==> src/rtl/alarm_check_service.sv <==
// Alarm check service: rings on MM:SS match, dismissed by a 10-switch game.
// Define ALARM_SNOOZE_EN to add the SNOOZE state driven by push_u.
module alarm_check_service #(
  parameter logic [9:0] LFSR_SEED      = 10'h2A5,
  parameter int         BLINK_BIT      = 23,
  parameter int         RING_TIMEOUT_S = 60,
  parameter int         GAME_TIMEOUT_S = 30,
  parameter int         SNOOZE_S       = 300
) (
  input  logic        clk_osc,
  input  logic        reset,
  input  logic        tick_1hz,
  input  logic        spdt4,
  input  logic [15:0] current_time,
  input  logic [15:0] alarm_time,
  input  logic        alarm_valid,
  input  logic        push_m,
  input  logic        push_u,
  input  logic [9:0]  game_sw,
  output logic [9:0]  game_led,
  output logic        ringing,
  output logic [2:0]  alarm_state,
  output logic        finish4,
  output logic [3:0]  miss_count
);

  typedef enum logic [2:0] {
`ifdef ALARM_SNOOZE_EN
    S_SNOOZE = 3'b011,
`endif
    S_IDLE   = 3'b000,
    S_RING   = 3'b001,
    S_GAME   = 3'b010,
    S_DONE   = 3'b100
  } state_t;

  state_t             r_state;
  state_t             w_next;
  logic               r_m_s1;
  logic               r_m_s2;
  logic               r_m_d;
  logic [9:0]         r_sw_s1;
  logic [9:0]         r_sw_s2;
  logic [BLINK_BIT:0] r_cnt;
  logic [9:0]         r_lfsr;
  logic [9:0]         r_target;
  logic [8:0]         r_timer;
  logic [3:0]         r_miss;
  logic               r_armed;
  logic               r_finish;

  logic w_edge_m;
  logic w_edge_u;
  logic w_match;
  logic w_tmr_clr;
  logic w_tmr_inc;
  logic w_latch;
  logic w_miss_inc;
  logic w_miss_clr;
  logic w_arm_clr;

  assign w_edge_m = r_m_s2 & ~r_m_d;
  assign w_match  = (current_time == alarm_time);

`ifdef ALARM_SNOOZE_EN
  logic r_u_s1;
  logic r_u_s2;
  logic r_u_d;

  assign w_edge_u = r_u_s2 & ~r_u_d;

  // Snooze button synchronizer and edge history
  always_ff @(posedge clk_osc or negedge reset) begin
    if (!reset) begin
      r_u_s1 <= 1'b0;
      r_u_s2 <= 1'b0;
      r_u_d  <= 1'b0;
    end else begin
      r_u_s1 <= push_u;
      r_u_s2 <= r_u_s1;
      r_u_d  <= r_u_s2;
    end
  end
`else
  logic w_unused_push_u;

  assign w_unused_push_u = push_u;
  assign w_edge_u        = 1'b0;
`endif

  // Synchronizers, blink counter and free-running LFSR
  always_ff @(posedge clk_osc or negedge reset) begin
    if (!reset) begin
      r_m_s1  <= 1'b0;
      r_m_s2  <= 1'b0;
      r_m_d   <= 1'b0;
      r_sw_s1 <= '0;
      r_sw_s2 <= '0;
      r_cnt   <= '0;
      r_lfsr  <= LFSR_SEED;
    end else begin
      r_m_s1  <= push_m;
      r_m_s2  <= r_m_s1;
      r_m_d   <= r_m_s2;
      r_sw_s1 <= game_sw;
      r_sw_s2 <= r_sw_s1;
      r_cnt   <= r_cnt + {{BLINK_BIT{1'b0}}, 1'b1};
      r_lfsr  <= {r_lfsr[8:0], r_lfsr[9] ^ r_lfsr[6]};
    end
  end

  // Next state and datapath controls; push edges beat ticks
  always_comb begin
    w_next     = r_state;
    w_tmr_clr  = 1'b0;
    w_tmr_inc  = 1'b0;
    w_latch    = 1'b0;
    w_miss_inc = 1'b0;
    w_miss_clr = 1'b0;
    w_arm_clr  = 1'b0;
    unique case (r_state)
      S_IDLE: begin
        if (tick_1hz && spdt4 && alarm_valid &&
            r_armed && w_match) begin
          w_next     = S_RING;
          w_tmr_clr  = 1'b1;
          w_miss_clr = 1'b1;
          w_arm_clr  = 1'b1;
        end
      end
      S_RING: begin
        if (!spdt4) begin
          w_next = S_IDLE;
        end else if (w_edge_m) begin
          w_next    = S_GAME;
          w_latch   = 1'b1;
          w_tmr_clr = 1'b1;
`ifdef ALARM_SNOOZE_EN
        end else if (w_edge_u) begin
          w_next    = S_SNOOZE;
          w_tmr_clr = 1'b1;
`endif
        end else if (tick_1hz) begin
          if (r_timer == 9'(RING_TIMEOUT_S - 1)) begin
            w_next    = S_IDLE;
            w_tmr_clr = 1'b1;
          end else begin
            w_tmr_inc = 1'b1;
          end
        end
      end
      S_GAME: begin
        if (!spdt4) begin
          w_next = S_IDLE;
        end else if (w_edge_m) begin
          if (r_sw_s2 == r_target) begin
            w_next = S_DONE;
          end else begin
            w_miss_inc = 1'b1;
            w_latch    = 1'b1;
            w_tmr_clr  = 1'b1;
          end
        end else if (tick_1hz) begin
          if (r_timer == 9'(GAME_TIMEOUT_S - 1)) begin
            w_next    = S_RING;
            w_tmr_clr = 1'b1;
          end else begin
            w_tmr_inc = 1'b1;
          end
        end
      end
`ifdef ALARM_SNOOZE_EN
      S_SNOOZE: begin
        if (!spdt4) begin
          w_next = S_IDLE;
        end else if (tick_1hz) begin
          if (r_timer == 9'(SNOOZE_S - 1)) begin
            w_next    = S_RING;
            w_tmr_clr = 1'b1;
          end else begin
            w_tmr_inc = 1'b1;
          end
        end
      end
`endif
      S_DONE: begin
        if (!spdt4) begin
          w_next = S_IDLE;
        end
      end
      default: begin
        w_next = S_IDLE;
      end
    endcase
  end

  // State register and finish pulse on DONE entry
  always_ff @(posedge clk_osc or negedge reset) begin
    if (!reset) begin
      r_state  <= S_IDLE;
      r_finish <= 1'b0;
    end else begin
      r_state  <= w_next;
      r_finish <= (w_next == S_DONE) &&
                  (r_state != S_DONE);
    end
  end

  // Timer, target, miss counter and re-arm flag
  always_ff @(posedge clk_osc or negedge reset) begin
    if (!reset) begin
      r_timer  <= '0;
      r_target <= '0;
      r_miss   <= '0;
      r_armed  <= 1'b1;
    end else begin
      if (w_tmr_clr) begin
        r_timer <= '0;
      end else if (w_tmr_inc) begin
        r_timer <= r_timer + 9'd1;
      end
      if (w_latch) begin
        r_target <= r_lfsr;
      end
      if (w_miss_clr) begin
        r_miss <= '0;
      end else if (w_miss_inc && (r_miss != 4'hF)) begin
        r_miss <= r_miss + 4'd1;
      end
      if (w_arm_clr) begin
        r_armed <= 1'b0;
      end else if (!w_match) begin
        r_armed <= 1'b1;
      end
    end
  end

  assign ringing     = (r_state == S_RING) & r_cnt[BLINK_BIT];
  assign game_led    = (r_state == S_GAME) ? r_target : '0;
  assign alarm_state = r_state;
  assign finish4     = r_finish;
  assign miss_count  = r_miss;

endmodule
==> config.mk <==
export PLATFORM = asap7
export DESIGN_NAME = alarm_check_service
export DESIGN_NICKNAME = d
export VERILOG_FILES = /design/src/rtl/alarm_check_service.sv
export SDC_FILE = /design/constraint.sdc
export NUM_CORES = 1
export LEC_CHECK = 0
export BUFFER_PORTS_ARGS = -buffer_cell BUFx2_ASAP7_75t_R
export CAP_MARGIN = 5
export CORE_ASPECT_RATIO = 0.9
export CORE_MARGIN = 1
export CORE_UTILIZATION = 35
export CORNER = BC
export CTS_CLUSTER_DIAMETER = 20
export CTS_CLUSTER_SIZE = 30
export DETAILED_ROUTE_END_ITERATION = 8
export SYNTH_ARGS = -nofsm -noshare
export SYNTH_HDL_FRONTEND = slang
export SYNTH_SLANG_ARGS = --single-unit
==> constraint.sdc <==
# times in ps, capacitances in fF
create_clock -name clk_osc -period 270 [get_ports clk_osc]
set_input_delay 27 -clock clk_osc [delete_from_list [all_inputs] [get_ports clk_osc]]
set_output_delay 27 -clock clk_osc [all_outputs]
set_load 1 [all_outputs]
== After elaboration in Yosys (flattened, before gate mapping) ==
Cells that the tools add are included.

* Register bits after elaboration: 85
* Output and inout port bits: 19
* Logic and storage cells: 86
* Bits of input ports: 49

* $add $sub $neg: 3
* Eq/ne operators: 11
* Bitwise operators: 4
* Reduce and logical (&&, ||, !) cells: 9
* Muxes and demuxes: 46

{| class="wikitable"
|+ Operator list
! operator !! count
|-
| $mux 3 || 11
|-
| $mux 1 || 26
|-
| $add 24x1->24 const B || 1
|-
| $mux 9 || 2
|-
| $eq 16x16->1 || 1
|-
| $pmux 3 s4 || 1
|-
| $eq 10x10->1 || 1
|-
| $mux 10 || 1
|-
| $add 9x1->9 const B || 1
|-
| $eq 9x5->1 const B || 1
|-
| $eq 9x6->1 const B || 1
|-
| $mux 4 || 2
|-
| $eq 3x3->1 const B || 2
|-
| $logic_and 1x1->1 || 6
|-
| $add 4x1->4 const B || 1
|-
| $ne 4x4->1 const B || 1
|-
| $pmux 1 s2 || 2
|-
| $reduce_bool 2->1 || 2
|-
| $eq 3x1->1 const B || 1
|-
| $eq 3x2->1 const B || 1
|-
| $logic_not 3->1 || 1
|-
| $ne 3x3->1 const B || 1
|-
| $pmux 1 s3 || 1
|-
| $and 1x1->1 || 2
|-
| other kinds (3) || 3
|}

== Logic depth before layout (Yosys ltp) ==
Gate-level depths: netlist of run 1.

* Word-level depth: 8
* Gate-level depth with buffers: 7
* Depth with buffers taken out: 6

== Worst setup path after synthesis of run 1 ==
No wires, ideal clock.

* Path type: register to register
* From: register r_cnt[0]
* To: register r_cnt[18]
* Clock period less this slack: 263.6 ps
* Data required time: 255.3 ps
* Path slack: 6.4 ps
* Cell stages (with the launch flop): 8
* Setup time: 14.7 ps
* Arrival time: 248.9 ps
* Path through: DFFASRHQNx1 -> OR5x1 -> OR4x1 -> BUFx3 -> OR4x2 -> OR3x1 -> OR2x2 -> XOR2x2

* Word-level cells in the longest chain between the ends: 1

{| class="wikitable"
|+ Ends and longest elaborated chain
! item !! RTL line !! RTL
|-
| start, declared || 44 || <nowiki>logic [BLINK_BIT:0] r_cnt;</nowiki>
|-
| start signal, assigned || 107 || <nowiki>r_cnt <= r_cnt + {{BLINK_BIT{1'b0}}, 1'b1};</nowiki>
|-
| $add 24x1->24 || 107 ||
|}

Every way passes these cells.
A chain may end at the register's enable or synchronous reset.

== Worst setup path in the final report of run 1 ==
* From: register r_cnt[1]
* To: register r_cnt[18]

The elaborated chain is that of the path after synthesis.

==> results_dict.tcl, run 1 <==
set metrics [dict create \
    peakVddDrop_mv 3.80 \
    cts_hold_buf 33 \
    sw_frac_of_total_pct 27.4 \
    synthSimpleGateAreaFrac_pct 18.7 \
    drc 0 \
    start_util_pct 36.1 \
    die_height_um 14.2 \
    synth_xor_area_share_pct 13.7 \
    htreeDepth 3 \
    vias 3692 \
    track_usage_pct 5.84 \
    cts_setup_buffers 0 \
    placed_area_sq_um 68.8 \
    drive_gt1_share_pct 39.1 \
    rsz0062_at_grt "false" \
    hold_viol 0 \
    setup_ws_ps 22.6 \
    ant_nets 0 \
    period_share_pct 91.6 \
    critPathCaptureType "register" \
    worstHoldPathType "in2async" \
    tightestPinTransition_ps 153 \
    yosysTopAreaCellShare_pct 55.9 \
    maxCapViolations 0 \
    io_pins 68 \
    finalSetupViolCount 0 \
    ys_ff_latch 85 \
    overflow 0 \
    ys_types 29 \
    final_nets 583 \
    cts_sinks 85 \
    core_area_sq_um 160 \
    period_minus_slack_ps 247 \
    drt_iter0_markers 65 \
    synth_area_sq_um 57.6 \
    slew_headroom_pct 52.2 \
    r2r-end "r_cnt[18]" \
    cts_buffer_depth 2 \
    pwr-share-seq_pct 47.8 \
    synthAdderAreaFrac_pct 0 \
    wl_m4_um 59 \
    rr_startpoint "r_cnt[1]" \
    pre_cts_ws_ps 25.2 \
    synthToLayoutAreaGrowth_pct 26.4 \
    vias_per_cell 5.91 \
    design_area_sq_um 72.8 \
    reg2regPathDepth 6 \
    place_congestion 0.529 \
    die_area_sq_um 220 \
    cts_tree "done" \
    diodes 0 \
    critPathKind "reg2reg" \
    yosys_warnings 1 \
    synthArstFlopShare_pct 100 \
    clk_pin_slew_worst_paths_ps 17 \
    hpwl_um 759 \
    avgRoutedWirePerCell_um 1.57 \
    finalNonFillerCells 625 \
    power-per-cell-area_mw_per_mm2 9370 \
    ys_seq_area_share_pct 55.9 \
    drv_slew 0 \
    yosysTopAreaCell "DFFASRHQNx1" \
    switchingPower_w 0.000187 \
    dr_wl_m3_um 476 \
    drt-m2-wl_um 383 \
    rows 44 \
    p_leak_nw 36.3 \
    synth_compound_area_share_pct 7.54 \
    crit_required_ps 305 \
    ctsResizeCount 0 \
    synthTopCellsByArea "DFFASRHQNx1, XNOR2x2, XOR2x2, INVx1, NAND2x1" \
    grt_pass1_vias 3611 \
    combPwrFrac_pct 11.3 \
    r2r_slack_ps 23 \
    routed_wl_um 980 \
    numCtsBuffers 9 \
    power_frac_clock_pct 41.0 \
    die_width_um 15.5 \
    fin_setup_tns_ps 0 \
    grt_max_degree 41 \
    worstSetupStartpointType "register" \
    p_int_w 0.000495 \
    synthFlopType "DFFASRHQNx1" \
    numPortBuffers 66 \
    grt_pass1_wl_mm 1.65 \
    finClkSkew_ps 2.87 \
    synth_cells 339 \
    dp.cells 578 \
    max_freq_ghz 4.04 \
    synth_comb_area_leader "simple AND/OR/NAND/NOR gates" \
    cts-root-buf "BUFx4" \
    status "completed" \
    path_max_fanout 6 \
    clock_latency_ps 47 \
    synth.avg_cell_area_sq_um 0.170 \
    first_pass_iters 2 \
    cp_data_arrival_time_ps 282 \
]
per-layer routing:
metal  GRT usage, %  share of wire, %
M7                0                 0
M6                0                 0
M5             3.01               6.3
M4             1.88               6.0
M3             11.1                49
M2             12.8                39
worst max path at each step:
stage	endpoint	cells after the start	slack (ps)	start
floorplan	r_cnt[18]	7	6	r_cnt[0]
global placement	r_cnt[18]	6	27	r_cnt[1]
detailed placement	r_cnt[18]	6	25	r_cnt[1]
CTS	r_cnt[18]	6	23	r_cnt[1]
global route	r_cnt[18]	6	17	r_cnt[1]
finish	r_cnt[18]	6	23	r_cnt[1]
state kept, by name (all words and copies together) (netlist names), 3 cells and up:
| signal | cells |
|---|---|
| alarm_state | 3 |
| r_sw_s1 | 10 |
| r_sw_s2 | 10 |
| r_target | 10 |
| r_timer | 9 |
| r_lfsr | 10 |
| miss_count | 4 |
| r_cnt | 24 |
synth_stat cells, drive strengths merged (2+ instances only):
| cell | n |
|---|---|
| OR5 | 6 |
| OA21 | 13 |
| AOI22 | 2 |
| AND4 | 10 |
| BUF | 5 |
| OR3 | 18 |
| AO32 | 3 |
| INV | 45 |
| AND3 | 10 |
| DFFASRHQN | 85 |
| OR2 | 7 |
| AND5 | 3 |
| OAI21 | 9 |
| AO21 | 7 |
| OA211 | 3 |
| XNOR2 | 32 |
| XOR2 | 17 |
| NOR2 | 14 |
| OR4 | 9 |
| NAND2 | 19 |
| AND2 | 17 |
logic make-up (layout without fill, tap and decap cells):
family,after synthesis,after routing
flops,85,85
other cells,1,85
compound gates,39,39
simple gates,115,115
xor+xnor,49,49
buf+inv,50,164
area by class of cell:
type / count / area [sq um]
Clock buffer: 13 / 1.47
Clock inverter: 1 / 0.0729
Fill cell: 826 / 86.9
Inverter: 45 / 1.97
Multi-Input combinational cell: 203 / 23.0
Sequential cell: 85 / 32.2
Tap cell: 88 / 2.57
Tie cell: 85 / 3.72
Timing Repair Buffer: 105 / 7.80
critical path, stage by stage, from the launching register on:
cell and delay [ps]:
DFFASRHQNx1 53, OR5x1 39, OR4x1 30, OR4x2 40
OR3x1 28, OR2x2 20, XOR2x2 23
through the flow:
| step | hold WS, ps | total power (W) | util, % |
|---|---|---|---|
| 6_report | 2.35 | 0.000682 | 45.6 |
| 5_1_grt | 4.81 | 0.000707 | 45.6 |
| 3_3_place_gp | 28.1 | 0.000401 | 43.1 |
| 4_1_cts | 4.24 | 0.000689 | 45.6 |
| 3_5_place_dp | 28.2 | 0.000402 | 43.1 |
| 2_1_floorplan | 1.21 | 0.000371 | - |
power by group through the flow:
stage / clock [W] / combinational, W / sequential (W)
floorplan: 0 / 0.0000368 / 0.000335
global placement: 0 / 0.0000659 / 0.000335
detailed placement: 0 / 0.0000664 / 0.000335
CTS: 0.000286 / 0.0000767 / 0.000326
global route: 0.000300 / 0.0000815 / 0.000326
finish: 0.000279 / 0.0000769 / 0.000326
layout by cell type, fill, tap and decap left out, types with 7 or more instances in the layout:
cell	count
AND3x1	10
DFFASRHQNx1	85
BUFx2	101
OAI21x1	9
AO21x1	7
OA21x2	13
XNOR2x2	31
TIEHIx1	85
INVx1	45
OR4x1	8
BUFx4	9
NAND2x1	19
XOR2x2	17
OR3x1	18
NOR2x1	14
OR2x2	7
AND2x2	17
AND4x1	10
Note: power is estimated with default switching activity, not from simulation.
==> run 2: changes to the inputs <==
--- a/config.mk
+++ b/config.mk
@@ -5,7 +5,6 @@
 export SDC_FILE = /design/constraint.sdc
 export NUM_CORES = 1
 export LEC_CHECK = 0
-export BUFFER_PORTS_ARGS = -buffer_cell BUFx2_ASAP7_75t_R
 export CAP_MARGIN = 5
 export CORE_ASPECT_RATIO = 0.9
 export CORE_MARGIN = 1
@@ -14,6 +13,8 @@
 export CTS_CLUSTER_DIAMETER = 20
 export CTS_CLUSTER_SIZE = 30
 export DETAILED_ROUTE_END_ITERATION = 8
+export DONT_BUFFER_PORTS = 1
+export RECOVER_POWER = 50
 export SYNTH_ARGS = -nofsm -noshare
 export SYNTH_HDL_FRONTEND = slang
 export SYNTH_SLANG_ARGS = --single-unit
==> run 2 against run 1 <==
Against the previous run: the flow now finishes with violations (max-slew violations); clock skew is 0.67 ps higher; critical path depth stayed put; die area stayed put; fmax is 2.2% lower; non-clock buffer count is 52 lower; setup slack worse by 5.5 ps; global-route usage hardly changed; critical path type unchanged; critical endpoint unchanged.
==> results_dict.tcl, run 2 (synthesized netlist as in run 1, its figures left out) <==
set metrics [dict create \
    r2r-end "r_cnt[18]" \
    numCtsBuffers 9 \
    start_util_pct 36.1 \
    power-per-cell-area_mw_per_mm2 10200 \
    die_height_um 14.2 \
    hpwl_um 699 \
    ant_nets 0 \
    setup_ws_ps 17.1 \
    vias 3506 \
    final_nets 531 \
    grt_use_m3_pct 11.1 \
    critPathCaptureType "register" \
    rsz0062_at_grt "false" \
    hold_end "alarm_state[0]" \
    place_congestion 0.550 \
    pre_cts_ws_ps 20.6 \
    cts_tree "done" \
    p_leak_nw 33.6 \
    synthToLayoutAreaGrowth_pct 20.2 \
    core_area_sq_um 160 \
    rr_startpoint "r_cnt[2]" \
    tightestPinTransition_ps 367 \
    largest_reg_flops 24 \
    avgRoutedWirePerCell_um 1.71 \
    status "complete, but fails checks" \
    clock_latency_ps 48 \
    peakVddDrop_mv 3.60 \
    hold_viol 0 \
    htreeDepth 3 \
    drt_iter0_markers 100 \
    worstSetupStartpointType "register" \
    worstHoldPathType "in2reg" \
    overflow 0 \
    first_pass_iters 4 \
    maxCapViolations 0 \
    regMostFlops "r_cnt" \
    finalSetupViolCount 0 \
    crit_required_ps 305 \
    vias_per_cell 6.10 \
    r2r_slack_ps 17 \
    drc 0 \
    drv_slew 47 \
    fin_setup_tns_ps 0 \
    grt_max_degree 84 \
    clk_pin_slew_worst_paths_ps 20 \
    critPathKind "reg2reg" \
    cts_sinks 85 \
    use_m2_pct 12.5 \
    grt_pass1_wl_mm 1.62 \
    die_width_um 15.5 \
    period_minus_slack_ps 253 \
    finClkSkew_ps 3.54 \
    reg2regPathDepth 6 \
    period_share_pct 93.7 \
    grt_pass1_vias 3431 \
    drive_gt1_share_pct 32.9 \
    busiest_layer "M2" \
    path_max_fanout 6 \
    slew_headroom_pct -14.6 \
    hold_start "tick_1hz" \
    mostFrequentLayoutCells "DFFASRHQNx1, TIEHIx1, BUFx2, INVx1, XNOR2x2" \
    routed_wl_um 984 \
    cts-root-buf "BUFx4" \
    cts_buffer_depth 2 \
    track_usage_pct 5.80 \
    max_freq_ghz 3.95 \
    diodes 0 \
    cp_data_arrival_time_ps 288 \
    rows 44 \
    m4_usage_pct 2.33 \
    violations "max-slew violations" \
    numPortBuffers 0 \
    io_pins 68 \
    die_area_sq_um 220 \
    min_path_cells 3 \
]
[run 2: changes by cell type in the layout (fill, tap and decap cells not counted), sizes merged]
cell / before / now
BUF: 118 / 65
INV: 46 / 49
[run 2: critical path, cell delays in order (launching register included)]
cell and delay (ps):
DFFASRHQNx1 51, OR5x1 44, OR4x1 32, OR4x2 40, OR3x1 28, OR2x2 20
XOR2x2 23
[run 2: power breakdown]
group	internal [W]	total, W	switching (W)
Clock	0.000148	0.000315	0.000167
Combinational	0.0000313	0.0000638	0.0000325
Sequential	0.000324	0.000326	0.00000284
Total	0.000502	0.000705	0.000202
[run 2: layout make-up]
type	instances	area, sq um
sequential	85	32.2
tie	85	3.72
timing repair buffer	53	3.92
tap	88	2.57
clock buffer	12	1.50
fill	789	90.5
multi-input combinational	203	23.0
inverter	45	1.97
clock inverter	4	0.350
[run 2: repair_timing]
action / in CTS / in global routing
hold endpoints to repair: 99 / 0
setup buffers: 0 / 0
hold buffers: 49 / 0
endpoints found under the setup margin: 0 / 0
[run 2: worst max path at each step]
stage | slack (ps) | to | startpoint
floorplan | 6 | r_cnt[18] | r_cnt[0]
global placement | 22 | r_cnt[18] | r_cnt[2]
detailed placement | 21 | r_cnt[18] | r_cnt[2]
CTS | 16 | r_cnt[18] | r_cnt[2]
global route | 12 | r_cnt[18] | r_cnt[2]
finish | 17 | r_cnt[18] | r_cnt[2]
[run 2: per-stage QoR]
stage	util, %	hold slack [ps]	cell area [sq um]	std cells	total power [W]
floorplan	-	1.21	61.3	423	0.000371
global placement	39.9	16.9	63.8	510	0.000373
detailed placement	39.9	16.4	63.8	510	0.000373
CTS	43.4	1.84	69.3	575	0.000712
global route	43.3	0.569	69.2	575	0.000729
finish	43.3	2.90	69.2	575	0.000705
[run 2: layer usage]
metal  part of all wire, %  wire, um
M2                      37       362
M3                      49       483
M4                     8.0        79
M5                     5.9        58
M6                       0         0
M7                       0         0
==> run 3: changes to the inputs <==
--- a/config.mk
+++ b/config.mk
@@ -10,6 +10,7 @@
 export CORE_MARGIN = 1
 export CORE_UTILIZATION = 35
 export CORNER = BC
+export CTS_BUF_LIST = BUFx2_ASAP7_75t_R
 export CTS_CLUSTER_DIAMETER = 20
 export CTS_CLUSTER_SIZE = 30
 export DETAILED_ROUTE_END_ITERATION = 8
==> run 3 against run 2 <==
Against the previous run: the flow now finishes without violations; first-iteration DRC count shrank 10%; routed wire length grew 1.1%; final cell count grew 0.35%; setup slack lost 3.0 ps; critical path depth is the same; largest power group unchanged.
==> results_dict.tcl, run 3 (synthesized netlist as in run 1, its figures left out) <==
set metrics [dict create \
    diodes 0 \
    clk_pin_slew_worst_paths_ps 32 \
    final_nets 533 \
    grt_pass1_wl_mm 1.63 \
    start_util_pct 36.1 \
    finalNonFillerCells 577 \
    routed_wl_um 995 \
    critPathKind "reg2reg" \
    drc 0 \
    track_usage_pct 5.87 \
    nFillCells 801 \
    min_path_cells 3 \
    critPathMaxStageDelay_ps 53 \
    rr_startpoint "r_cnt[2]" \
    dp.cells 510 \
    cp_cell_sequence "OR5x1 > OR4x1 > OR4x2 > OR3x1 > OR2x2 > XOR2x2" \
    r2r_slack_ps 14 \
    cts-root-buf "BUFx2" \
    status "completed" \
    r2r-end "r_cnt[18]" \
    hold_start "spdt4" \
    mostFrequentLayoutCells "DFFASRHQNx1, TIEHIx1, BUFx2, INVx1, XNOR2x2" \
    ant_nets 0 \
    period_share_pct 94.8 \
    die_area_sq_um 220 \
    cp_data_arrival_time_ps 293 \
    grt_max_degree 50 \
    max_freq_ghz 3.91 \
    io_pins 68 \
    fin_setup_tns_ps 0 \
    fin_hold_ws_ps 5.62 \
    first_pass_iters 3 \
    drive_gt1_share_pct 33.1 \
    vias_per_cell 6.02 \
    finalPower_w 0.000617 \
    hold_end "alarm_state[1]" \
    synthToLayoutAreaGrowth_pct 19.3 \
    worstSetupStartpointType "register" \
    finClkSkew_ps 4.97 \
    cts_sinks 85 \
    worstHoldPathType "in2reg" \
    cts_setup_buffers 0 \
    rsz0062_at_grt "false" \
    path_max_fanout 6 \
    avgRoutedWirePerCell_um 1.72 \
    die_width_um 15.5 \
    peakVddDrop_mv 2.64 \
    numPortBuffers 0 \
    tightestPinTransition_ps 203 \
    drv_slew 0 \
    maxCapViolations 0 \
    cts_tree "done" \
    critPathSlowestCell "DFFASRHQNx1" \
    reg2regPathDepth 6 \
    vias 3472 \
    cts_buffer_depth 2 \
    hpwl_um 699 \
    die_height_um 14.2 \
    core_area_sq_um 160 \
    crit_required_ps 307 \
    design_area_sq_um 68.7 \
    slew_headroom_pct 36.6 \
    place_congestion 0.550 \
    clock_latency_ps 49 \
    largest_reg_flops 24 \
    power-per-cell-area_mw_per_mm2 8980 \
    hold_viol 0 \
    rows 44 \
    grt_pass1_vias 3453 \
    drt_iter0_markers 90 \
    numCtsBuffers 9 \
    overflow 0 \
    period_minus_slack_ps 256 \
    critPathCaptureType "register" \
    regMostFlops "r_cnt" \
    htreeDepth 3 \
    p_leak_nw 33.0 \
    finalSetupViolCount 0 \
    placed_area_sq_um 63.8 \
]
==> run 3: cell types whose count changed in the layout (fill, tap and decap cells not counted), sizes merged <==
cell,previous run,this run
BUF,65,64
INV,49,52
==> run 3: stage by stage <==
step                utilization [%]  setup slack, ps
finish                         43.0             14.1
global route                   43.0             9.24
CTS                            43.0             14.2
detailed placement             39.9             20.6
global placement               39.9             22.3
floorplan                         -             6.40
==> run 3: final cells by class <==
class	count	area (sq um)	share of cell area [%]
clock inverters	7	0.525	0.764
clock buffers	9	0.656	0.955
tie cells	85	3.72	5.41
flip-flops and latches	85	32.2	46.9
repair buffers	55	4.05	5.90
multi-input cells	203	23.0	33.5
inverters	45	1.97	2.87
well taps	88	2.57	3.74
==> run 3: where the power goes <==
group	switching (W)	total (W)	leakage [nW]	internal, W
sequential	0.00000286	0.000325	9.44	0.000322
combinational	0.0000328	0.0000646	22.8	0.0000318
clock	0.000167	0.000227	0.750	0.0000594
total	0.000203	0.000617	33.0	0.000414
==> run 3: routing by layer <==
| metal | up-vias | track usage, % | routed length (um) |
|---|---|---|---|
| M7 | - | 0 | 0 |
| M6 | 0 | 0 | 0 |
| M5 | 0 | 2.61 | 61 |
| M4 | 70 | 2.17 | 65 |
| M3 | 162 | 11.3 | 487 |
| M2 | 1920 | 12.8 | 381 |
| M1 | 1320 | - | - |
==> run 3: timing repair <==
item                       in CTS  in global routing
hold endpoints to repair       99                  1
hold buffers                   50                  1
setup endpoints to repair       0                  0
==> run 3: critical path: cells and delay by family, from the launching register on <==
| family | cells | cell delay (ps) |
|---|---|---|
| flip-flops | 1 | 53 |
| AND/OR/NAND/NOR | 5 | 165 |
| XOR/XNOR | 1 | 23 |
==> run 3: how the worst max path moves through the flow <==
| stage | startpoint | to | slack, ps | cells past startpoint |
|---|---|---|---|---|
| after floorplan | r_cnt[0] | r_cnt[18] | 6 | 7 |
| after global placement | r_cnt[2] | r_cnt[18] | 22 | 6 |
| after detailed placement | r_cnt[2] | r_cnt[18] | 21 | 6 |
| after CTS | r_cnt[2] | r_cnt[18] | 14 | 6 |
| after global routing | r_cnt[2] | r_cnt[18] | 9 | 6 |
| final | r_cnt[2] | r_cnt[18] | 14 | 6 |
